<file path="src/rtl/rvs_pkg.sv">
// Shared types and constants for the fetch stage and the opcode decoder.
// Latency: n/a (declarations only).
// Backpressure: n/a.
package rvs_pkg;

    typedef enum logic [2:0] {
        ST_IDLE  = 3'd0,
        ST_REQ   = 3'd1,
        ST_WAIT  = 3'd2,
        ST_DONE  = 3'd3,
        ST_FAULT = 3'd4
    } fetch_state_t;

    typedef enum logic [1:0] {
        CAUSE_NONE     = 2'd0,
        CAUSE_MISALIGN = 2'd1,
        CAUSE_BUS      = 2'd2,
        CAUSE_TIMEOUT  = 2'd3
    } fault_cause_t;

    localparam logic [6:0] OP_R     = 7'h33;
    localparam logic [6:0] OP_I     = 7'h13;
    localparam logic [6:0] OP_LOAD  = 7'h03;
    localparam logic [6:0] OP_STORE = 7'h23;
    localparam logic [6:0] OP_JALR  = 7'h67;

    // addi x0, x0, 0
    localparam logic [31:0] NOP_INSN = 32'h0000_0013;

endpackage

</file>
<file path="src/rtl/ir_split.sv">
// Slices an instruction word into its RV32 register/opcode fields.
// Latency: purely combinational.
// Backpressure: none.
module ir_split (
    input  logic [31:0] ir,
    output logic [6:0]  opcode,
    output logic [4:0]  rd,
    output logic [4:0]  rs1,
    output logic [4:0]  rs2,
    output logic [2:0]  funct3
);

    always_comb begin
        opcode = ir[6:0];
        rd     = ir[11:7];
        funct3 = ir[14:12];
        rs1    = ir[19:15];
        rs2    = ir[24:20];
    end

endmodule

</file>
<file path="src/rtl/instr_fetch_unit.sv">
// Fetch stage: owns PC and IR, runs one imem read per fetch_req, reports done or sticky fault.
// Latency: fetch_req to fetch_done is 3 cycles with a zero-wait ack, +1 per wait cycle.
// Backpressure: imem_req held with stable address until imem_ack or MAX_WAIT timeout.
module instr_fetch_unit
    import rvs_pkg::*;
#(
    parameter int              XLEN     = 32,
    parameter logic [XLEN-1:0] RESET_PC = {XLEN{1'b0}},
    parameter int              MAX_WAIT = 15
) (
    input  logic            clk,
    input  logic            rst_n,
    input  logic            fetch_req,
    input  logic            pc_load,
    input  logic [XLEN-1:0] pc_target,
    output logic            imem_req,
    output logic [XLEN-1:0] imem_addr,
    input  logic            imem_ack,
    input  logic [31:0]     imem_rdata,
    input  logic            imem_err,
    output logic            fetch_done,
    output logic            fault,
    output logic [1:0]      fault_cause,
    output logic [31:0]     ir,
    output logic [6:0]      opcode,
    output logic [4:0]      rd,
    output logic [4:0]      rs1,
    output logic [4:0]      rs2,
    output logic [2:0]      funct3,
    output logic [XLEN-1:0] pc_out,
    output logic [XLEN-1:0] pc_plus4
);

    localparam logic [7:0] WAIT_LAST = 8'(MAX_WAIT - 1);

    fetch_state_t    state;
    fault_cause_t    cause;
    logic [XLEN-1:0] pc;
    logic [XLEN-1:0] pc_ir;
    logic [31:0]     ir_q;
    logic            pend_vld;
    logic [XLEN-1:0] pend_tgt;
    logic [7:0]      wait_cnt;

    always_ff @(posedge clk or negedge rst_n) begin
        if (!rst_n) begin
            state    <= ST_IDLE;
            cause    <= CAUSE_NONE;
            pc       <= RESET_PC;
            pc_ir    <= RESET_PC;
            ir_q     <= NOP_INSN;
            pend_vld <= 1'b0;
            pend_tgt <= '0;
            wait_cnt <= '0;
        end else begin
            case (state)
                ST_IDLE: begin
                    if (pc_load) begin
                        pc <= pc_target;
                    end
                    // Alignment is judged on the PC as it stands this cycle.
                    if (fetch_req) begin
                        if (pc[1:0] != 2'b00) begin
                            state <= ST_FAULT;
                            cause <= CAUSE_MISALIGN;
                        end else begin
                            state <= ST_REQ;
                        end
                    end
                end
                ST_REQ: begin
                    wait_cnt <= '0;
                    state    <= ST_WAIT;
                    if (pc_load) begin
                        pend_vld <= 1'b1;
                        pend_tgt <= pc_target;
                    end
                end
                ST_WAIT: begin
                    if (pc_load) begin
                        pend_vld <= 1'b1;
                        pend_tgt <= pc_target;
                    end
                    // An ack arriving on the timeout cycle still completes the fetch.
                    if (imem_ack) begin
                        if (imem_err) begin
                            state <= ST_FAULT;
                            cause <= CAUSE_BUS;
                        end else begin
                            ir_q  <= imem_rdata;
                            pc_ir <= pc;
                            pc    <= pc + XLEN'(4);
                            state <= ST_DONE;
                        end
                    end else if (wait_cnt == WAIT_LAST) begin
                        state <= ST_FAULT;
                        cause <= CAUSE_TIMEOUT;
                    end else begin
                        wait_cnt <= wait_cnt + 8'd1;
                    end
                end
                ST_DONE: begin
                    state    <= ST_IDLE;
                    pend_vld <= 1'b0;
                    if (pc_load) begin
                        pc <= pc_target;
                    end else if (pend_vld) begin
                        pc <= pend_tgt;
                    end
                end
                ST_FAULT: begin
                    state <= ST_FAULT;
                end
                default: begin
                    state <= ST_IDLE;
                end
            endcase
        end
    end

    always_comb begin
        imem_req    = (state == ST_REQ) || (state == ST_WAIT);
        imem_addr   = pc;
        fetch_done  = (state == ST_DONE);
        fault       = (state == ST_FAULT);
        fault_cause = cause;
        ir          = ir_q;
        pc_out      = pc_ir;
        pc_plus4    = pc_ir + XLEN'(4);
    end

    ir_split u_ir_split (
        .ir     (ir_q),
        .opcode (opcode),
        .rd     (rd),
        .rs1    (rs1),
        .rs2    (rs2),
        .funct3 (funct3)
    );

endmodule

</file>
<file path="config.mk">
export PLATFORM = ihp-sg13g2
export DESIGN_NAME = instr_fetch_unit
export DESIGN_NICKNAME = d
export VERILOG_FILES = /design/src/rtl/rvs_pkg.sv /design/src/rtl/ir_split.sv /design/src/rtl/instr_fetch_unit.sv
export SDC_FILE = /design/constraint.sdc
export NUM_CORES = 1
export LEC_CHECK = 0
export BUFFER_PORTS_ARGS = -buffer_cell sg13g2_buf_2
export CAP_MARGIN = 20
export CELL_PAD_IN_SITES_DETAIL_PLACEMENT = 1
export CELL_PAD_IN_SITES_GLOBAL_PLACEMENT = 2
export CORE_MARGIN = 30
export CORE_UTILIZATION = 35
export DETAILED_ROUTE_END_ITERATION = 16
export GPL_ROUTABILITY_DRIVEN = 0
export PLACE_DENSITY_LB_ADDON = 0.1
export SYNTH_ARGS = -nofsm -noshare
export SYNTH_HDL_FRONTEND = slang
export SYNTH_SLANG_ARGS = --single-unit
</file>
<file path="constraint.sdc">
create_clock -name clk -period 1.85 [get_ports clk]
set_input_delay 0.2775 -clock clk [delete_from_list [all_inputs] [get_ports clk]]
set_output_delay 0.2775 -clock clk [all_outputs]
set_load 0.01 [all_outputs]
</file>
==> summary.txt, run 1 <==
Max-slew headroom: 86.8%
Die H: 255 um
Seq pwr share: 52.6%
port bufs: 227
FP Rows: 51
vias: 6300
# diodes: 0
# setup viols final: 7
Vias/cell: 6.16
number of max-fanout violations in the final report: 1
vias in the first global route: 7007
reg2reg end: pend_tgt[1]
clock root cell: buf_8
Leak: 1300 nW
die width: 255 um
Synth Cell Area: 13300 um^2
post-placement cell area: 15400 um^2
IR drop worst, VDD: 9890 uV
Syn Area/Cell: 18.9 um^2
Slew @ Worst Pin: 331 ps
Worst setup endpoint: pc_plus4[23]
Switching Fraction: 23.0%
FF-to-FF Start: state[0]
post-synthesis simple-gate area fraction: 15.2%
final worst slack: -34.4 ps
most frequent cells in the layout: 242 x buf_2, 127 x dfrbpq_1, 93 x mux2_1
type of origin of the critical path: register
synth unique cells: 34
clock-pin slew on the worst setup and hold paths: 20 ps
Worst Skew: 8.14 ps
worst min path class: in -> reg
status: finished, violations left
depth of the most critical reg-to-reg path: 6
TritonCTS Buffers: 49
post-synthesis xor/xnor area fraction: 3.49%
Setup crit end kind: output pin
Mapped Cells: 703
grt ovf: 0
register area share after synthesis: 52.3%
dpl hpwl: 29800 um
Achievable Freq: 531 MHz
core box area: 37500 um^2
Final nets: 1080
CTS Hold Bufs: 0
crit path launch: pc_out[4]
CP Class: reg -> out
Worst Path Arrival: 1610 ps
Clock Path Buffers: 3
period utilisation layout: 102%
Seq cells post-synth: 142
tapcells inserted: 0
largest family of logic cells by synthesized area: simple AND/OR/NAND/NOR gates
DRT antenna net count: 0
drt first pass iters: 4
Compound-Gate Fraction of Synth Area: 9.34%
CTS H-tree lvls: 5
share of layout cells above drive strength 1: 32.4%
total clock sinks: 142
CTS tree: done
combinational power share: 16.1%
Max-Cap Viols: 0
first-pass GRT wire length: 55000 um
cell area after layout: 17200 um^2
Required @ worst endpoint: 1570 ps
Mapped Nets: 773
Slew Limit Fails: 0
I/O pins: 228
Tmin final: 1880 ps
DIE AREA: 65000 um^2
Clk network pwr share: 31.3%
violations in the final reports: fanout limit, setup timing
Switch Pwr: 0.00274 W
mux cell area share after synthesis: 12.8%
Clk Latency, worst-skew pair: 370 ps
antenna violations before repair: 0
yosys warns: 1
DR iter-0 viols: 226
dpl cells: 943
Fill cells: 2507
Power Density: 691 nW/um^2
P&R area growth vs syn: 29.3%
WL/cell: 36.5 um
reg-to-reg setup timing slack: 220 ps
drt total wl: 37300 um
P_int: 0.00914 W
drt drc: 0
RSZ-0062 raised after global routing: yes
most common cell after layout, fill and taps aside: buf_2
largest net degree at the start of global routing: 17
Tot GR Track Use: 7.49%
endpoints failing hold: 0
fin cells: 1022
initial cell density of the core: 35.5%
crit-path max FO: 5
==> sequential cells by signal, indices dropped and copies added (netlist names) <==
register,flops
imem_addr,32
pend_vld,1
ir,32
pc_out,32
pend_tgt,32
wait_cnt,8
fault_cause,2
state,3
==> logic make-up after synthesis <==
group,after synthesis
muxes,94
DFF,142
AOI/OAI and AO/OA,122
xor gates and xnor gates,32
buffers and inverters,108
and+or+nand+nor,205
==> synth_stat cells <==
library cell	count	share of area, %
nand4_1	28	2.3
or2_2	1	0.082
a21oi_1	30	2.0
a221oi_1	16	1.7
nor3_1	8	0.55
nand3_1	32	2.2
or4_1	7	0.76
nor4_2	2	0.33
or2_1	2	0.14
dfrbpq_1	142	52
and3_1	3	0.29
nor2_1	25	1.4
nand3b_1	4	0.38
nor2b_1	4	0.27
a21o_1	5	0.48
buf_2	26	1.8
nor3_2	3	0.37
and4_1	13	1.4
o21ai_1	54	3.7
xnor2_1	24	2.6
and2_1	17	1.2
buf_1	55	3.0
nand2_1	28	1.5
a22oi_1	17	1.4
nor2_2	1	0.082
xor2_1	8	0.87
mux2_1	93	13
mux2_2	1	0.15
inv_1	20	0.82
nor4_1	10	0.82
buf_4	1	0.11
buf_8	6	1.1
or3_1	2	0.19
nand2b_1	15	1.0
==> critical path: stages (launching register included) <==
cell	delay, ps
dfrbpq_2	190
buf_8	70
nand4_1	90
buf_4	110
nor3_2	150
and4_2	280
buf_2	110
nand2_2	50
xnor2_1	100
buf_2	100
==> final cells by class <==
cell class | instances | area (um^2) | area share (%)
Sequential cell | 142 | 6980 | 40.6
Inverter | 20 | 109 | 0.633
Timing Repair Buffer | 344 | 3060 | 17.8
Clock inverter | 14 | 76.2 | 0.443
Clock buffer | 49 | 1500 | 8.75
Multi-Input combinational cell | 453 | 5460 | 31.7
==> timing repair <==
item	CTS	global route
pin swaps	13	7
setup buffers	15	2
setup endpoints to repair	19	16
gates resized for setup	23	7
==> metal layers <==
layer	global-route usage [%]	wire length (um)	up-vias
Metal5	0	0	-
Metal2	18.0	20100	2991
Metal1	-	-	3249
Metal4	0	263	0
Metal3	12.5	17000	60
==> worst min-delay path by stage <==
stage                  start  slack, ps  cells after the start     endpoint
2_1_floorplan    wait_cnt[7]        270                      1  wait_cnt[7]
3_3_place_gp     wait_cnt[7]        290                      1  wait_cnt[7]
3_5_place_dp     wait_cnt[7]        290                      1  wait_cnt[7]
4_1_cts        imem_rdata[4]         20                      2        ir[4]
5_1_grt        imem_rdata[0]         20                      2        ir[0]
6_report       imem_rdata[4]         50                      2        ir[4]
==> metrics by stage <==
step	setup WS [ps]	hold WS [ps]	setup TNS [ps]	total power [W]	util, %
2_1_floorplan	312	271	0	0.00704	-
3_3_place_gp	58.1	289	0	0.00815	41.0
3_5_place_dp	-15.7	294	-34.0	0.00822	41.0
4_1_cts	-69.4	22.4	-403	0.0120	45.7
5_1_grt	-180	16.8	-1850	0.0124	45.9
6_report	-34.4	45.9	-127	0.0119	45.9
==> power groups by stage <==
stage	registers, W	clock network, W	logic [W]
final	0.00625	0.00372	0.00191
after global routing	0.00637	0.00394	0.00212
after CTS	0.00626	0.00376	0.00198
after detailed placement	0.00628	0	0.00194
after global placement	0.00624	0	0.00191
after floorplan	0.00612	0	0.000915
Power figures use the tool's default switching activity.
==> run 2, diff against run 1 <==
- CELL_PAD_IN_SITES_DETAIL_PLACEMENT: 1 -> default
- CELL_PAD_IN_SITES_GLOBAL_PLACEMENT: 2 -> default
- CORE_UTILIZATION: 35 -> 53
- PLACE_DENSITY: default -> 0.86
- PLACE_DENSITY_LB_ADDON: 0.1 -> default
==> run 2 against run 1 <==
Effect of this change: the flow finishes with violations (fanout limit); clock skew increased by 3.3 ps; sequential cell count unchanged; cell area decreased by 0.21%.
==> summary.txt, run 2 (synthesis gave the netlist of run 1 again) <==
status: finished, violations left
violations in the final reports: fanout limit
Reg area: 6990 um^2
cell mode on critical path: nand3_1
dpl hpwl: 26800 um
CTS tree: done
DR iter-0 viols: 483
I/O pins: 228
Clk Latency, worst-skew pair: 370 ps
critical path depth: 8
final worst slack: 12.0 ps
FP Rows: 41
total clock sinks: 142
clock root cell: buf_8
Final nets: 1089
Slowest cell on crit path: dfrbpq_2
reg-to-reg setup timing slack: 230 ps
endpoints failing hold: 0
P&R area growth vs syn: 29.0%
fin cells: 1031
Fill cells: 1058
Tmin final: 1840 ps
beginning of the worst hold path: imem_rdata[0]
worst min path class: in -> reg
# diodes: 0
reg2reg end: imem_addr[31]
Slew Limit Fails: 0
Setup crit end kind: output pin
FF-to-FF Start: imem_addr[3]
IR drop worst, VDD: 9600 uV
drt total wl: 34600 um
first-pass GRT wire length: 51000 um
Required @ worst endpoint: 1570 ps
RSZ-0062 raised after global routing: yes
Metal2 Wirelength: 18400 um
most common cell after layout, fill and taps aside: buf_2
Metal3 WL: 14900 um
initial cell density of the core: 54.3%
CTS H-tree lvls: 5
die width: 218 um
Power Density: 692 nW/um^2
most frequent cells in the layout: 242 x buf_2, 126 x dfrbpq_1, 108 x buf_1
Vias/cell: 6.38
Crit path buffers/inverters: 3
Max-Cap Viols: 0
port bufs: 227
Detail Route Metal4 WL: 1330 um
Tot GR Track Use: 9.45%
drt drc: 0
CTS Hold Bufs: 0
crit-path max FO: 7
dpl cells: 939
Largest stage delay, worst path: 200 ps
core box area: 24500 um^2
Die H: 218 um
vias in the first global route: 6624
Max-slew headroom: 84.0%
DIE AREA: 47700 um^2
drt first pass iters: 5
Clock Path Buffers: 3
CP Class: reg -> out
multi-input logic area: 5440 um^2
DRT antenna net count: 0
grt ovf: 0
WL/cell: 33.6 um
# setup viols final: 0
share of layout cells above drive strength 1: 31.0%
tapcells inserted: 0
Leak: 604 nW
CP Cell Sequence: and4_1, nand3_1, buf_4, nor4_2, buf_8, nand3_1, xnor2_1, buf_2
antenna violations before repair: 0
Slew @ Worst Pin: 401 ps
worst hold endpoint: ir[0]
depth of the most critical reg-to-reg path: 6
number of max-fanout violations in the final report: 1
type of origin of the critical path: register
largest net degree at the start of global routing: 17
Achievable Freq: 544 MHz
DP Worst Slack: 70.9 ps
period utilisation layout: 99.4%
Worst Path Arrival: 1560 ps
Hold Path Stages: 2
Worst Skew: 11.4 ps
vias: 6576
Crit path max-delay family: simple AND/OR/NAND/NOR gates
clock-pin slew on the worst setup and hold paths: 20 ps
TritonCTS Buffers: 49
Final Util: 70.1%
-- run 2: cell types whose count changed in the layout (fill, tap and decap cells not counted), sizes merged --
cell	delta
buf	+9
-- run 2: through the flow --
| stage | area, um^2 | total power (W) | setup TNS, ps | hold WS, ps |
|---|---|---|---|---|
| floorplan | 13300 | 0.00704 | 0 | 271 |
| global placement | 15300 | 0.00807 | 0 | 287 |
| detailed placement | 15300 | 0.00816 | 0 | 288 |
| CTS | 17100 | 0.0119 | -15.8 | 33.9 |
| global route | 17200 | 0.0123 | -957 | 21.0 |
| finish | 17200 | 0.0119 | 0 | 51.5 |
-- run 2: repair_timing --
item	CTS	global route
endpoints found under the setup margin	16	17
pin swaps	13	6
gates resized for setup	20	4
setup buffers	25	5
-- run 2: layout make-up --
type	instances	area share, %
clock buffers	49	8.77
multi-input cells	453	31.7
clock inverters	14	0.444
flip-flops and latches	142	40.7
repair buffers	353	17.7
inverters	20	0.635
-- run 2: layer usage --
| layer | part of all wire (%) | GRT usage (%) | up-vias |
|---|---|---|---|
| Metal5 | 0 | 0 | - |
| Metal4 | 3.8 | 0.354 | 0 |
| Metal3 | 43 | 14.4 | 219 |
| Metal2 | 53 | 24.1 | 3088 |
| Metal1 | - | - | 3269 |
-- run 2: worst max path at each step --
| stage | from | end | slack (ps) |
|---|---|---|---|
| 6_report | pc_out[3] | pc_plus4[27] | 10 |
| 5_1_grt | pc_out[7] | pc_plus4[27] | -130 |
| 4_1_cts | pc_out[13] | pc_plus4[27] | -20 |
| 3_5_place_dp | pc_out[2] | pc_plus4[27] | 70 |
| 3_3_place_gp | pc_out[3] | pc_plus4[28] | 130 |
| 2_1_floorplan | pc_out[3] | pc_plus4[22] | 310 |
-- run 2: power breakdown --
| part | internal, W | total, W | switching [W] |
|---|---|---|---|
| Combinational | 0.000992 | 0.00194 | 0.000951 |
| Clock | 0.00258 | 0.00369 | 0.00111 |
| Sequential | 0.00557 | 0.00623 | 0.000664 |
==> run 3, diff against run 2 <==
- CORE_UTILIZATION: 53 -> 54
- CTS_BUF_LIST: default -> sg13g2_buf_4
- PLACE_DENSITY: 0.86 -> 0.87
==> run 3 against run 2 <==
Effect of this change: combinational power fell by 3%; largest power group unchanged; the run ends with fanout limit, setup timing unresolved; worst setup slack got worse by 87 ps; largest cell class unchanged; critical path type unchanged; utilization fell by 3.0 points; count of clock-buffer cells in the layout did not move.
==> summary.txt, run 3 (synthesis gave the netlist of run 1 again) <==
vias in the first global route: 6490
Slowest cell on crit path: dfrbpq_2
P&R area growth vs syn: 22.3%
violations in the final reports: fanout limit, setup timing
tapcells inserted: 0
critical path depth: 8
I/O pins: 228
Leak: 600 nW
drt drc: 0
CP Class: reg -> out
endpoints failing hold: 0
RSZ-0062 raised after global routing: yes
Max-slew headroom: 82.4%
most frequent cells in the layout: 238 x buf_2, 127 x dfrbpq_1, 96 x buf_1
Crit path buffers/inverters: 3
TritonCTS Buffers: 49
Sum Neg Setup Slack: -274 ps
first-pass GRT wire length: 49500 um
WL/cell: 33.3 um
most common cell after layout, fill and taps aside: buf_2
CTS tree: done
Tot GR Track Use: 9.24%
grt ovf: 0
crit-path max FO: 6
Crit path max-delay family: simple AND/OR/NAND/NOR gates
Tmin final: 1930 ps
IR drop worst, VDD: 8900 uV
# setup viols final: 5
Worst Skew: 18.6 ps
vias: 6451
Die H: 217 um
type of origin of the critical path: register
Slew @ Worst Pin: 440 ps
# diodes: 0
worst min path class: in -> reg
DRT antenna net count: 0
dpl hpwl: 26500 um
Max-Cap Viols: 0
Slew Limit Fails: 0
DP Worst Slack: 52.0 ps
share of layout cells above drive strength 1: 31.2%
CP Cell Sequence: and3_2, nand4_1, nor4_2, buf_4, buf_1, nand2_1, xnor2_1, buf_2
core box area: 24300 um^2
initial cell density of the core: 54.8%
Power Density: 610 nW/um^2
Hold Path Stages: 2
CTS H-tree lvls: 5
DR iter-0 viols: 397
period utilisation layout: 104%
Fill cells: 1182
total clock sinks: 142
Clock Path Buffers: 3
Setup crit end kind: output pin
Largest stage delay, worst path: 200 ps
final worst slack: -75.5 ps
depth of the most critical reg-to-reg path: 7
Worst Path Arrival: 1650 ps
Total Power: 0.00992 W
Required @ worst endpoint: 1570 ps
Vias/cell: 6.34
antenna violations before repair: 0
Achievable Freq: 519 MHz
largest net degree at the start of global routing: 17
clock-pin slew on the worst setup and hold paths: 40 ps
FP Rows: 41
clock root cell: buf_4
port bufs: 227
drt first pass iters: 4
die width: 217 um
Clk Latency, worst-skew pair: 400 ps
DIE AREA: 47100 um^2
status: finished, violations left
number of max-fanout violations in the final report: 1
Final nets: 1075
drt total wl: 33800 um
## run 3: worst register-to-register path, delay by kind of cell, from the launching register on
kind	cells	stage delay [ps]
AOI/OAI and AO/OA	3	330
DFF	1	280
buffers and inverters	2	330
and+or+nand+nor	2	560
## run 3: per-layer routing
metal   GRT usage [%]  wire length [um]  vias to the layer above
Metal5              0                 0                        -
Metal3           13.9             14300                      186
Metal1              -                 -                     3227
Metal4          0.229              1180                        0
Metal2           24.0             18400                     3038
## run 3: layout make-up
| type | instances | area, um^2 | share of cell area, % |
|---|---|---|---|
| timing repair buffer | 339 | 2930 | 18.0 |
| inverter | 20 | 109 | 0.669 |
| clock inverter | 14 | 76.2 | 0.469 |
| sequential | 142 | 6980 | 42.9 |
| clock buffer | 49 | 711 | 4.37 |
| multi-input combinational | 453 | 5450 | 33.5 |
## run 3: final timing paths
path                                     start             to  slack [ps]
min in group asynchronous                rst_n      pc_out[4]         290
worst max register to register    imem_addr[3]  imem_addr[25]         210
max in group asynchronous                rst_n    pend_tgt[1]        1120
worst min register to register        pend_vld       pend_vld         300
worst min-delay path            imem_rdata[29]         ir[29]          70
worst max-delay path                pc_out[14]   pc_plus4[26]         -80
## run 3: metrics by stage
| stage | cell area, um^2 | hold slack, ps | std cells | utilization (%) |
|---|---|---|---|---|
| 2_1_floorplan | 13300 | 271 | 703 | - |
| 3_3_place_gp | 15200 | 285 | 928 | 62.7 |
| 3_5_place_dp | 15200 | 291 | 928 | 62.7 |
| 4_1_cts | 16200 | 52.6 | 1007 | 66.7 |
| 5_1_grt | 16300 | 17.4 | 1017 | 67.1 |
| 6_report | 16300 | 73.2 | 1017 | 67.1 |
## run 3: timing repair
item	in CTS	in global routing
hold endpoints to repair	3	0
resized for setup	14	9
setup buffers	13	10
setup endpoints to repair	16	17
hold buffers	3	0
pin swaps	8	14
## run 3: report_power, final
part | internal (W) | switching (W)
logic | 0.000984 | 0.000910
clock network | 0.000988 | 0.000819
registers | 0.00555 | 0.000669
